### config.mk
export PLATFORM = ihp-sg13g2
export DESIGN_NAME = lzc_seq_flat
export DESIGN_NICKNAME = d
export VERILOG_FILES = /design/src/rtl/lzc_pkg.sv /design/src/rtl/lzc_seq_if.sv /design/src/rtl/lzc_chunk.sv /design/src/rtl/lzc_seq.sv /design/src/flat_wrapper.sv
export SDC_FILE = /design/constraint.sdc
export NUM_CORES = 1
export LEC_CHECK = 0
export BUFFER_PORTS_ARGS = -buffer_cell sg13g2_buf_2
export CAP_MARGIN = 30
export CORE_ASPECT_RATIO = 0.75
export CORE_MARGIN = 24
export CORE_UTILIZATION = 30
export CTS_CLUSTER_DIAMETER = 120
export DETAILED_ROUTE_END_ITERATION = 8
export GPL_TIMING_DRIVEN = 0
export PLACE_DENSITY = 0.46
export SYNTH_ARGS = -nofsm -noshare
export SYNTH_HDL_FRONTEND = slang
export SYNTH_SLANG_ARGS = --single-unit
### constraint.sdc
create_clock -name clk -period 1.4 [get_ports clk]
set_input_delay 0.14 -clock clk [delete_from_list [all_inputs] [get_ports clk]]
set_output_delay 0.14 -clock clk [all_outputs]
set_load 0.02 [all_outputs]
### src/rtl/lzc_pkg.sv
// lzc_pkg: shared types and helpers for the sequential leading-zero counter.
//   lzc_state_t : controller FSM states
//   cw_f(n)     : width needed to hold a count in the range 0..n
package lzc_pkg;

   typedef enum logic [1:0] {IDLE, SCAN, DONE} lzc_state_t;

   function automatic int cw_f(input int n);
      return $clog2(n + 1);
   endfunction

endpackage

### src/rtl/lzc_seq_if.sv
// lzc_seq_if: request/result handshake bundle for lzc_seq.
//   in_valid/in_ready/in_data      : word to count (master -> slave)
//   out_valid/out_ready/out_count/out_zero : result (slave -> master)
// The master modport is the producer/consumer side; the slave modport is the counter.
interface lzc_seq_if
   import lzc_pkg::*;
#(
   parameter int WIDTH = 32,
   localparam int CW   = cw_f(WIDTH)
) ();

   logic             in_valid;
   logic             in_ready;
   logic [WIDTH-1:0] in_data;
   logic             out_valid;
   logic             out_ready;
   logic [CW-1:0]    out_count;
   logic             out_zero;

   modport master (
      output in_valid, in_data, out_ready,
      input  in_ready, out_valid, out_count, out_zero
   );

   modport slave (
      input  in_valid, in_data, out_ready,
      output in_ready, out_valid, out_count, out_zero
   );

endinterface

### src/rtl/lzc_chunk.sv
// lzc_chunk: combinational CHUNK-bit leading-zero counter.
//   d : chunk, MSB first
//   c : leading zeros, 0..CHUNK (all-zero chunk gives CHUNK)
// Built as a tree: 2-bit enc cells at the leaves, then log2(CHUNK)-1 merge levels.
// Every node carries a count whose MSB alone set means "this span is all zero".

// lzc_enc: 2-bit leaf. y = 2 (all zero), 1 (01), 0 (1x).
module lzc_enc (
   input  logic [1:0] b,
   output logic [1:0] y
);
   assign y = {~(b[1] | b[0]), ~b[1] & b[0]};
endmodule

// lzc_merge: joins the counts of an upper half a and lower half b, each W bits.
module lzc_merge #(
   parameter int W = 2
) (
   input  logic [W-1:0] a,
   input  logic [W-1:0] b,
   output logic [W:0]   y
);
   always_comb begin
      if (a[W-1] & b[W-1])  y = {1'b1, {W{1'b0}}};
      else if (a[W-1])      y = {2'b01, b[W-2:0]};
      else                  y = {1'b0, a};
   end
endmodule

module lzc_chunk
   import lzc_pkg::*;
#(
   parameter int  CHUNK = 8,
   localparam int L     = $clog2(CHUNK),
   localparam int CCW   = cw_f(CHUNK)
) (
   input  logic [CHUNK-1:0] d,
   output logic [CCW-1:0]   c
);

   genvar lv, i;
   generate
      for (lv = 0; lv < L; lv++) begin : lvl
         localparam int N = CHUNK >> (lv + 1);
         logic [N-1:0][lv+1:0] n;
         for (i = 0; i < N; i++) begin : nd
            if (lv == 0) begin : g_enc
               lzc_enc u_enc (.b(d[2*i+1 -: 2]), .y(n[i]));
            end else begin : g_mrg
               // node 2i+1 covers the more significant bits
               lzc_merge #(.W(lv + 1)) u_mrg (
                  .a(lvl[lv-1].n[2*i+1]),
                  .b(lvl[lv-1].n[2*i]),
                  .y(n[i])
               );
            end
         end
      end
   endgenerate

   assign c = lvl[L-1].n[0];

endmodule

### src/rtl/lzc_seq.sv
// lzc_seq: multi-cycle leading-zero counter. Accepts a WIDTH-bit word, scans it
// MSB-first CHUNK bits per cycle through one shared lzc_chunk, stops at the first
// non-zero chunk and returns the count.
//   clk   : rising-edge clock
//   reset : synchronous, active-high
//   bus   : lzc_seq_if slave (input word handshake, result handshake)
module lzc_seq
   import lzc_pkg::*;
#(
   parameter int  WIDTH = 32,
   parameter int  CHUNK = 8,
   localparam int CW    = cw_f(WIDTH)
) (
   input  logic       clk,
   input  logic       reset,
   lzc_seq_if.slave   bus
);

   localparam int NCH = WIDTH / CHUNK;
   localparam int IW  = (NCH > 1) ? $clog2(NCH) : 1;
   localparam int CCW = cw_f(CHUNK);

   lzc_state_t       state, nxt;
   logic [WIDTH-1:0] sh;
   logic [CW-1:0]    acc;
   logic [IW-1:0]    idx;
   logic [CW-1:0]    cnt_q;
   logic             zero_q;

   logic [CCW-1:0]   c;
   logic             hit;   // current chunk holds a one
   logic             last;  // current chunk is the least significant one

   lzc_chunk #(.CHUNK(CHUNK)) u_chunk (
      .d(sh[WIDTH-1 -: CHUNK]),
      .c(c)
   );

   assign hit  = (c != CCW'(CHUNK));
   assign last = (idx == IW'(NCH - 1));

   always_comb begin
      nxt = state;
      case (state)
         IDLE:    if (bus.in_valid)  nxt = SCAN;
         SCAN:    if (hit || last)   nxt = DONE;
         DONE:    if (bus.out_ready) nxt = IDLE;
         default:                    nxt = IDLE;
      endcase
   end

   always_ff @(posedge clk) begin
      if (reset) begin
         state  <= IDLE;
         sh     <= '0;
         acc    <= '0;
         idx    <= '0;
         cnt_q  <= '0;
         zero_q <= 1'b0;
      end else begin
         state <= nxt;
         case (state)
            IDLE: begin
               if (bus.in_valid) begin
                  sh  <= bus.in_data;
                  acc <= '0;
                  idx <= '0;
               end
            end
            SCAN: begin
               if (hit) begin
                  acc    <= acc + CW'(c);
                  cnt_q  <= acc + CW'(c);
                  zero_q <= 1'b0;
               end else if (last) begin
                  acc    <= acc + CW'(CHUNK);
                  cnt_q  <= acc + CW'(CHUNK);
                  zero_q <= 1'b1;
               end else begin
                  acc <= acc + CW'(CHUNK);
                  sh  <= sh << CHUNK;
                  idx <= idx + 1'b1;
               end
            end
            default: ;
         endcase
      end
   end

   assign bus.in_ready  = (state == IDLE);
   assign bus.out_valid = (state == DONE);
   assign bus.out_count = cnt_q;
   assign bus.out_zero  = zero_q;

endmodule

### src/flat_wrapper.sv
// flat-port wrapper written by rule: the top's interface ports become plain ports
module lzc_seq_flat import lzc_pkg::*;
#(
   parameter int  WIDTH = 32,
   parameter int  CHUNK = 8,
   localparam int CW    = cw_f(WIDTH)
)
  (clk, reset, bus_in_valid, bus_in_data, bus_out_ready, bus_in_ready, bus_out_valid, bus_out_count, bus_out_zero);
  lzc_seq_if #(.WIDTH(WIDTH)) bus_i ();
  input  logic clk;
  input  logic reset;
  input wire logic [$bits(bus_i.in_valid)-1:0] bus_in_valid;
  input wire logic [$bits(bus_i.in_data)-1:0] bus_in_data;
  input wire logic [$bits(bus_i.out_ready)-1:0] bus_out_ready;
  output wire logic [$bits(bus_i.in_ready)-1:0] bus_in_ready;
  output wire logic [$bits(bus_i.out_valid)-1:0] bus_out_valid;
  output wire logic [$bits(bus_i.out_count)-1:0] bus_out_count;
  output wire logic [$bits(bus_i.out_zero)-1:0] bus_out_zero;
  assign bus_i.in_valid = bus_in_valid;
  assign bus_i.in_data = bus_in_data;
  assign bus_i.out_ready = bus_out_ready;
  assign bus_in_ready = bus_i.in_ready;
  assign bus_out_valid = bus_i.out_valid;
  assign bus_out_count = bus_i.out_count;
  assign bus_out_zero = bus_i.out_zero;
  lzc_seq #(.WIDTH(WIDTH), .CHUNK(CHUNK)) u_core (.clk(clk), .reset(reset), .bus(bus_i));
endmodule
-- Word level (Yosys, flattened, before mapping)
Index checks and enable logic that the tools add are counted.
- add/sub/neg operators: 3
- multiply operators: 0
- div/mod/pow operators: 0
- magnitude comparators: 0
- eq/ne operators: 9
- shift operators: 0
- mux-type cells: 25
- bitwise gates (word level): 19
- reduce and logical (&&, ||, !) cells: 8
- operators with widths (operator ; count):
    32-bit 2-to-1 mux ; 3
    32-bit case mux with 2 select lines ; 1
    6-bit 2-to-1 mux ; 4
    2-bit 2-to-1 mux ; 8
    6-bit case mux with 2 select lines ; 1
    3-bit 2-to-1 mux ; 3
    2-bit inequality test (second input constant) ; 4
    1-bit NOT ; 8
    1-bit AND ; 7
    6-bit by 4-bit adder with 6-bit output ; 1
    6-bit by 4-bit adder with 6-bit output (second input constant) ; 1
    2-bit case mux with 3 select lines ; 1
    2-bit == test (second input constant) ; 2
    4-bit 2-to-1 mux ; 1
    4-bit inequality test (second input constant) ; 1
    1-bit bitwise OR ; 4
    2-bit case mux with 2 select lines ; 1
    2-bit AND reduction ; 2
    4-bit AND reduction ; 1
    2-bit nonzero test ; 2
    3-bit AND reduction ; 1
    2-bit by 1-bit adder with 2-bit output (second input constant) ; 1
    2-bit by 1-bit == test with 1-bit output (second input constant) ; 1
    2-bit zero test ; 1
    3 further kinds ; 4
- register bits: 49
- latch bits: 0
- RAM bits: 0
- ROM bits: 0
- input bits: 36
- output and inout port bits: 9
- memories: 0

-- Logic depth before layout (Yosys ltp)
Gate-level depths: netlist of run 1.
- word-level depth: 10
- mapped depth: 10
- depth with buffers taken out: 7

-- Cells and area by module
A second synthesis of run 1 with hierarchy kept.
- cell total of the unflattened synthesis: 309
- area, all modules: 5342.9 µm²
- modules (own cells, without submodules) (module ; instances ; cells each ; area an instance (µm²) ; seq. area each (µm²)):
    lzc_seq ; 1 ; 287 ; 5110.6 ; 2400.5
    lzc_merge at u_core.u_chunk.lvl[1].nd[0].g_mrg.u_mrg ... ; 2 ; 4 ; 43.5 ; 0.0
    lzc_enc ; 4 ; 2 ; 20.0 ; 0.0
    lzc_merge at u_core.u_chunk.lvl[2].nd[0].g_mrg.u_mrg ; 1 ; 6 ; 65.3 ; 0.0

-- Least setup slack after synthesis of run 1
OpenSTA, ideal clock, no wires.
- path type: reg2reg
- start: register u_core.sh[29]
- end: register u_core.sh[3]
- setup time: 0.124 ns
- arrival: 1.142 ns
- required time: 1.276 ns
- setup slack: 0.134 ns
- stages on the path, launching flop included: 11
- path through: dfrbpq_1 > nor4_2 > and2_1 > buf_2 > a21o_1 > buf_8 > nand2_2 > buf_4 > buf_4 > a22oi_1 > nor2_1
- cells in the longest elaborated chain, start to end: 9
- elaborated cells between the ends (all ways): 13
- those cells by class: 2 x eq/ne; 4 x mux; 6 x bitwise; 1 x reduce/logical
- ends and longest elaborated chain (what ; line ; RTL):
    start, declared ; lzc_seq.sv:24 ; logic [WIDTH-1:0] sh;
    start signal, assigned ; lzc_seq.sv:65 ; sh <= bus.in_data;
    start signal, assigned ; lzc_seq.sv:81 ; sh <= sh << CHUNK;
    1-bit NOT or 1-bit bitwise OR (tied branches) ; lzc_chunk.sv:12 ; assign y = {~(b[1] | b[0]), ~b[1] & b[0]};
    1-bit AND or 1-bit NOT (tied branches) ; lzc_chunk.sv:12 ;
    2-bit 2-to-1 mux or 1-bit AND (tied branches) ; lzc_chunk.sv:25, lzc_chunk.sv:24 ;
    3-bit 2-to-1 mux * ; lzc_chunk.sv:24 ; if (a[W-1] & b[W-1]) y = {1'b1, {W{1'b0}}};
    3-bit 2-to-1 mux or 1-bit AND (tied branches) ; lzc_chunk.sv:25, lzc_chunk.sv:24 ;
    4-bit 2-to-1 mux * ; lzc_chunk.sv:24 ;
    4-bit inequality test * ; lzc_seq.sv:39 ; assign hit = (c != CCW'(CHUNK));
    2-bit inequality test (no line) * ; - ;
    4-bit AND reduction (no line) * ; - ;
Every way passes the cells marked *; elsewhere a longest branch is shown, timed or not.
A chain may end at the register's enable or synchronous reset.

-- Worst setup path in the final report of run 1
- start: register u_core.sh[28]
- end: register u_core.idx[0]
- cells in the longest elaborated chain, start to end: 9
- elaborated cells between the ends (all ways): 12
- those cells by class: 2 x eq/ne; 4 x mux; 5 x bitwise; 1 x reduce/logical
- ends and longest elaborated chain (what ; line ; RTL):
    1-bit bitwise OR ; lzc_chunk.sv:12 ;
    1-bit NOT ; lzc_chunk.sv:12 ;
    1-bit AND ; lzc_chunk.sv:24 ;
    3-bit 2-to-1 mux * ; lzc_chunk.sv:24 ;
    3-bit 2-to-1 mux or 1-bit AND (tied branches) ; lzc_chunk.sv:25, lzc_chunk.sv:24 ;
    4-bit 2-to-1 mux * ; lzc_chunk.sv:24 ;
    4-bit inequality test * ; lzc_seq.sv:39 ;
    2-bit inequality test (no line) * ; - ;
    4-bit AND reduction (no line) * ; - ;
    end signal, assigned ; lzc_seq.sv:82 ; idx <= idx + 1'b1;
    end, declared ; lzc_seq.sv:26 ; logic [IW-1:0] idx;
Marks and branches as above.

==> results.txt, run 1 <==
The register area share after synthesis is 48.6%. The worst-path maximum fanout came out at 8. The first global-routing pass estimated between 15 and 20 mm of wire. The most common flop cell mapped by yosys is dfrbpq_1. The register bit count reported by yosys came out at 49. The synthesis-to-finish area growth is 43.3%. The worst setup path is captured at a flip-flop.

The routed wirelength normalized by instance count is around 26 um. The die height came out at 159 um. The critical path launch point is u_core.sh[28]. By startpoint and endpoint, the worst setup path is classified as flip-flop to flip-flop. The number of buffers created by CTS is 9.

The total core area is 15,600 um2. The count of routing violations after the opening detailed-route iteration came out at 128. Input and output buffers added on the ports amount to 43. The final clock skew is 0.00542 ns. The fraction of synthesized cell area taken by the top area cell type came out at ~50%. The flow ran to the end, but the final reports show violations. The data arrival time of the worst path came out at about 1.5 ns. After clock tree synthesis, the clock-pin slew on the worst setup and hold paths is 0.04 ns.

The worst setup path is launched from a flip-flop. The final net count came out at 533. 45 I/O pins were placed. The largest vdd supply drop is about 5900 uV. The worst hold path begins at bus_in_data[4]. The standard-cell row count came out at 28. The number of instances in the synthesized netlist came out at 335.

Ranked by total cell area, the synthesized netlist is headed by dfrbpq_1, a21oi_1, nand2_1, nor2_1, buf_1. The final-report hold violation count is 0. After global routing the overflow that remains totals 0.

Max-cap violations in this run came to 0. The slew at the pin closest to its max-slew limit is 0.282 ns. dfrbpq_1 takes more of the synthesized area than any other cell. The number of library cell types mapped by synthesis came out at 31.

For the worst setup path, the data required time is around 1.5 ns. The overall power came out at between 4 and 5 mW. The number of nets still failing antenna checks after routing came out at 0.

The critical-path cell with the highest stage delay is dfrbpq_2. The final cell count without fillers is 502. The number of H-tree levels is 3. The total iterations of the first detailed-routing run is 4.

The cell count after placement is approximately 450. The starting density of the core is 31.6%. On the worst path, the slowest cell contributes a delay of around 0.19 ns. The final reports fail on setup timing.

The number of clock sinks came out at 49. The cell sitting at the root of the clock tree is a buf_8. The maximum root-to-sink buffer count came out at 2. The overall via count from detail_route came out at 2,684. Detailed placement finished with a half-perimeter wire length of 9.34 mm. The top achievable clock speed came out at 685 MHz. Setup violations remaining at the end of the flow were counted as 33.

The total routing resource utilization after global routing came out at 5.59%. For this run, design rule violations remaining after detail routing come to 0. The max-fanout violation count came out at 0. The share of the clock period used by the worst path after layout came out at 104%.

The source-to-sink clock delay at the later pin of the worst-skew pair is 0.18 ns. The number of warnings printed during yosys synthesis is 1. Counting instances in the post-synthesis netlist gives the leading cell types as nand2_1, a21oi_1, nor2_1. Cells with a size suffix above 1 make up 29.7% of the layout.

Entering global routing, the biggest net connects 9 pins. The horizontal die dimension is 196 um. The path class of the tightest hold or removal check is input port to flip-flop.

The signal on the critical path passes through buf_1 -> nor4_2 -> buf_1 -> and2_2 -> a21o_2 -> nand2_2 -> buf_8 -> buf_16 -> buf_16 -> a22oi_1 -> nor2_1. The area of the mapped netlist is 4940 um2. The die footprint came out at 31,200 um2.

The startpoint identified for the worst register-to-register timing path is u_core.sh[28]. The sum of negative setup slack came out at -1.20 ns. Using the TritonRoute via totals, the vias-per-cell ratio works out to 5.35. The number of tapcells is 0. The analysis attributes to cell leakage a power of 573 nW. The number of antenna violations at the first check in global routing came out at 0.

The repair_antennas step left the layout with diodes totalling 0. The final worst slack is -0.0600 ns. The most common cell in the synthesized netlist is nand2_1.

The number of global-route vias before repair came out at between 2,000 and 3,000. The number of max-slew violations in the final report came to 0. Dividing total power by cell area gives a power density of 696 nW/um2. Hold repair after CTS inserted 0 buffers. The placer congestion estimate is 0.492. Setup repair after global routing could not meet its margin everywhere. The average size of a mapped cell is 14.7 um2. The minimum clock period came out at roughly 1.5 ns. TritonCTS built the clock tree. The routed wire length is between 10 and 15 mm. The worst max-slew margin expressed relative to the limit came out at roughly 89%.
[area by class of cell]
type	instances	area (um2)
plain buffers	19	263
clock buffers	9	212
clock inverters	7	38.1
fillers	984	8570
inverters	6	32.7
multi-input cells	256	2580
flip-flops and latches	49	2410
tie cells	49	356
repair buffers	107	1180
[what timing repair did]
item	CTS	global route
gates resized for setup	66	57
pin swaps	14	30
setup buffers	45	17
gates cloned	0	0
endpoints found under the setup margin	41	44
[path summary, 6_finish.rpt]
check | to | slack, ns | depth (start not counted)
worst min-delay path | u_core.sh[4] | 0.14 | 3
worst max register to register | u_core.idx[0] | -0.06 | 11
worst max-delay path | u_core.idx[0] | -0.06 | 11
worst min register to register | u_core.bus.out_count[0] | 0.29 | 2
[power breakdown]
part	total (mW)	switching (mW)	internal [mW]
Combinational	1.77	0.877	0.892
Sequential	2.26	0.0916	2.17
Clock	0.897	0.407	0.489
Total	4.92	1.38	3.55
[logic make-up after synthesis]
| logic type | synth area share [%] |
|---|---|
| simple gates | 26.4 |
| other cells | 0.147 |
| flops | 48.6 |
| xor+xnor | 0.881 |
| compound gates | 17.5 |
| mux | 1.47 |
| buf+inv | 5.07 |
[cells in the final DEF (no fill, tap or decap), drive strengths merged, types with 9 or more instances in the layout]
cell | netlist | final
nand2 | 66 | 66
inv | 6 | 13
a22oi | 10 | 10
o21ai | 9 | 9
dfrbpq | 49 | 49
nor3 | 12 | 12
a21oi | 61 | 61
buf | 23 | 135
nor2 | 52 | 52
tiehi | 1 | 49
[stage by stage]
step	cell area (um2)	hold slack, ns	utilization (%)	setup slack, ns
2_1_floorplan	5290	0.254	-	0.134
3_3_place_gp	5680	0.284	36.3	-0.115
3_5_place_dp	5820	0.286	37.2	-0.638
4_1_cts	6770	0.124	43.3	-0.0908
5_1_grt	7080	0.124	45.2	-0.141
6_report	7080	0.139	45.2	-0.0600
[metal layers]
layer / routed length [um] / up-vias / track usage, %
Metal1: - / 1457 / -
Metal2: 6450 / 1179 / 12.7
Metal3: 6350 / 48 / 9.93
Metal4: 189 / 0 / 0
Metal5: 0 / - / 0
[worst max-delay path, delay by kind of cell (launching register included)]
kind | cells | cell delay (ns)
simple gates | 4 | 0.45
compound gates | 2 | 0.22
buf+inv | 5 | 0.48
flops | 1 | 0.19
[state kept, by name (all words and copies together), names as in the netlist]
register,cells
u_core.bus.out_zero,1
u_core.acc,6
u_core.sh,32
u_core.bus.out_count,6
u_core.state,2
u_core.idx,2
Note: power is estimated with default switching activity, not from simulation.
==> inputs of run 2 (changes only) <==
--- a/config.mk
+++ b/config.mk
@@ -7,12 +7,13 @@
 export LEC_CHECK = 0
 export BUFFER_PORTS_ARGS = -buffer_cell sg13g2_buf_2
 export CAP_MARGIN = 30
-export CORE_ASPECT_RATIO = 0.75
+export CORE_ASPECT_RATIO = 0.6
 export CORE_MARGIN = 24
 export CORE_UTILIZATION = 30
 export CTS_CLUSTER_DIAMETER = 120
 export DETAILED_ROUTE_END_ITERATION = 8
 export GPL_TIMING_DRIVEN = 0
+export MAX_ROUTING_LAYER = Metal4
 export PLACE_DENSITY = 0.46
 export SYNTH_ARGS = -nofsm -noshare
 export SYNTH_HDL_FRONTEND = slang
==> results.txt, run 2 (synthesized netlist as in run 1, its figures left out) <==
The proportion of power drawn by flip-flops and latches came out at 47.7% (+1.8 points). STA classifies the critical path startpoint as a flip-flop. The source-to-sink clock delay at the later pin of the worst-skew pair came to 0.18 ns (about the same). The standby leakage power is 583 nW (+1.7%). The placer congestion estimate is 0.609 (+24%).

The tree is rooted in a buf_8. The proportion of layout cells with a drive suffix above 1 was 24.8% (-4.8 points). The horizontal die dimension is 214 um (+8.9%). The power per unit of standard cell area is 701 nW/um2 (+0.75%). The largest vdd supply drop is 7830 uV (+33%). The minimum clock period is 1.41 ns (-0.0488 ns).

The data arrival time of the worst path came out at 1.47 ns (-0.05 ns). The estimated wirelength of the detail-placed design is 10.1 mm (+8.6%). The die height is 147 um (-7.4%). The count of buffers inserted at the top-level ports came out at 43 (unchanged). The sum of overflow across all layers after global routing came to 0 (unchanged). The share of the clock period used by the worst path after layout is 101% (-3.5 points).

The register with the highest flop count is u_core.sh. The standard-cell row count came out at 25 (-11%). The routed wirelength normalized by instance count came out at 27.0 um (+4.2%). The net load switching power is 1.32 mW (-3.7%). In the layout the commonest cells are nand2_1, buf_2, nor2_1, tiehi, buf_1.

The worst hold path terminates at u_core.sh[6]. The top achievable clock speed is 709 MHz (+3.5%). The worst-path maximum fanout was 8 (unchanged). The count of inserted antenna diode cells came out at 0 (unchanged). The max-fanout violation count is 0 (unchanged). The number of H-tree levels was 3 (unchanged). The overall via count from detail_route is 2,597 (-3.2%). The critical path is of the flip-flop to flip-flop type. The leading cell type in the layout, fill and taps excluded is nand2_1.

The synthesis-to-finish area growth came out at 37.0%. The endpoint kind of the worst setup timing path is a flip-flop. The starting density of the core is 31.6% (about the same). The die footprint came out at 31,500 um2 (+0.89%). The path depth of the worst reg2reg path is 11 (unchanged). The final worst slack came out at -0.0112 ns (+0.0488 ns). The number of clock sinks was 49 (unchanged).

The number of max-slew violations in the final report is 0 (unchanged). The slew at the pin closest to its max-slew limit came to 0.310 ns (+0.0276 ns). The final cell count without fillers is 487 (-3.0%). The count of endpoints failing setup in the final report was 7 (-79%). The cell-internal power is 3.42 mW (-3.6%). The final-report hold violation count is 0 (unchanged). The vias per cell is 5.33 (-0.26%). The final clock skew is 0.00275 ns (-0.00267 ns). The number of antenna violations at the first check in global routing is 0 (unchanged). The flip-flop count of the largest register after layout came out at 32 (unchanged). TritonCTS built the clock tree. The count of unresolved DRC violations after routing came to 0 (unchanged).

The worst register-to-register path begins at u_core.sh[24]. The combinational share of power is 33.7% (-2.2 points). The number of tapcells came out at 0 (unchanged).

The count of routing violations after the opening detailed-route iteration came to 91 (-29%). The min-delay analysis places its worst path in the category input port to flip-flop. The number of buffers created by CTS is 9 (unchanged). The reg-to-reg setup timing slack is -0.01 ns (+0.05 ns).

The required time of the critical path is 1.46 ns (about the same). The routed wire length came to 13.1 mm (+1.1%). The I/O pin count came out at 45 (unchanged). Setup repair after global routing could not meet its margin everywhere. In this run the critical register-to-register path is captured at u_core.sh[29]. The pre-CTS setup slack is -0.707 ns (-0.0689 ns).

The final net count is 518 (-2.8%). The share of total power consumed by net switching is 27.9% (about the same). The total iterations of the first detailed-routing run is 4 (unchanged). The number of nets still failing antenna checks after routing came to 0 (unchanged). The count of max-cap constraint violations came to 0 (unchanged).

The total routing resource utilization after global routing came out at 7.95% (+2.4 points). The maximum root-to-sink buffer count came out at 2 (unchanged). The cell count after placement came out at 445 (unchanged). The first-pass GRT wire length was 19.6 mm (-0.41%). The number of global-route vias before repair was 2,860 (+0.95%). The cell depth of the worst min-delay path is 3 (unchanged). The startpoint identified for the worst hold timing path is bus_in_data[6]. The share of power burned in the clock network is 18.6% (+0.4 points). The worst max-slew margin expressed relative to the limit came out at 87.6% (-1.1 points). The total core area is 15,600 um2 (about the same). The clock transition time at the flip-flop clock pins of the worst setup and hold paths is 0.03 ns (about the same). The run finished, with violations left.

The checks that failed: setup timing. The largest net degree at the start of global routing came to 9 (unchanged).
[run 2: changes by cell type in the layout (fill, tap and decap cells not counted), moves of 2 or more]
cell / change
a21oi_1: +14
a21oi_2: -14
buf_1: -9
buf_2: -2
buf_4: +2
buf_8: -6
nor3_1: +5
nor3_2: -5
[run 2: worst max-delay path by stage]
stage | from | to | slack, ns | cells past startpoint
floorplan | u_core.sh[29] | u_core.sh[3] | 0.13 | 10
global placement | u_core.sh[29] | u_core.sh[3] | -0.12 | 10
detailed placement | u_core.sh[29] | u_core.sh[7] | -0.71 | 13
CTS | u_core.sh[25] | u_core.sh[12] | -0.11 | 13
global route | u_core.sh[29] | u_core.sh[6] | -0.10 | 11
finish | u_core.sh[24] | u_core.sh[29] | -0.01 | 11
[run 2: metrics by stage]
step	power (mW)	utilization, %	setup TNS, ns	hold WS, ns	area (um2)
detailed placement	3.37	37.2	-19.36	0.286	5820
CTS	4.70	42.2	-3.18	0.123	6610
floorplan	2.96	-	0	0.254	5290
global placement	3.29	36.3	-2.97	0.284	5680
global route	5.00	43.2	-2.20	0.132	6770
finish	4.74	43.2	-0.0435	0.138	6770
[run 2: area by class of cell]
type / instances / area [um2]
clock buffer: 9 / 212
clock inverter: 7 / 38.1
sequential: 49 / 2410
multi-input combinational: 256 / 2470
buffer: 21 / 250
inverter: 6 / 32.7
fill: 1021 / 8880
timing repair buffer: 90 / 996
tie: 49 / 356
[run 2: power groups by stage]
| stage | Sequential (mW) | Combinational, mW | Clock [mW] |
|---|---|---|---|
| 2_1_floorplan | 2.26 | 0.699 | 0 |
| 3_3_place_gp | 2.27 | 1.02 | 0 |
| 3_5_place_dp | 2.28 | 1.10 | 0 |
| 4_1_cts | 2.26 | 1.53 | 0.904 |
| 5_1_grt | 2.28 | 1.75 | 0.961 |
| 6_report | 2.26 | 1.60 | 0.882 |
[run 2: worst max-delay path: stages (launching register included)]
cell and delay (ns):
dfrbpq_2 0.20, nor4_2 0.17, and2_2 0.17, a21o_1 0.13
buf_8 0.08, nand2_2 0.07, buf_8 0.10, buf_16 0.08
buf_4 0.09, buf_16 0.09, a21oi_1 0.08, nor2_1 0.04
[run 2: what timing repair did]
item | in CTS | in global routing
resized for setup | 52 | 35
setup buffers | 30 | 9
endpoints found under the setup margin | 38 | 45
hold endpoints to repair | 0 | 0
pin swaps | 16 | 22
hold buffers | 0 | 0
[run 2: per-layer routing]
metal / vias to the layer above / track usage, % / part of all wire [%] / routed length (um)
Metal1: 1428 / - / - / -
Metal4: 0 / 0 / 1.1 / 144
Metal5: - / - / 0 / 0
Metal3: 26 / 12.3 / 57 / 7450
Metal2: 1143 / 10.3 / 42 / 5540
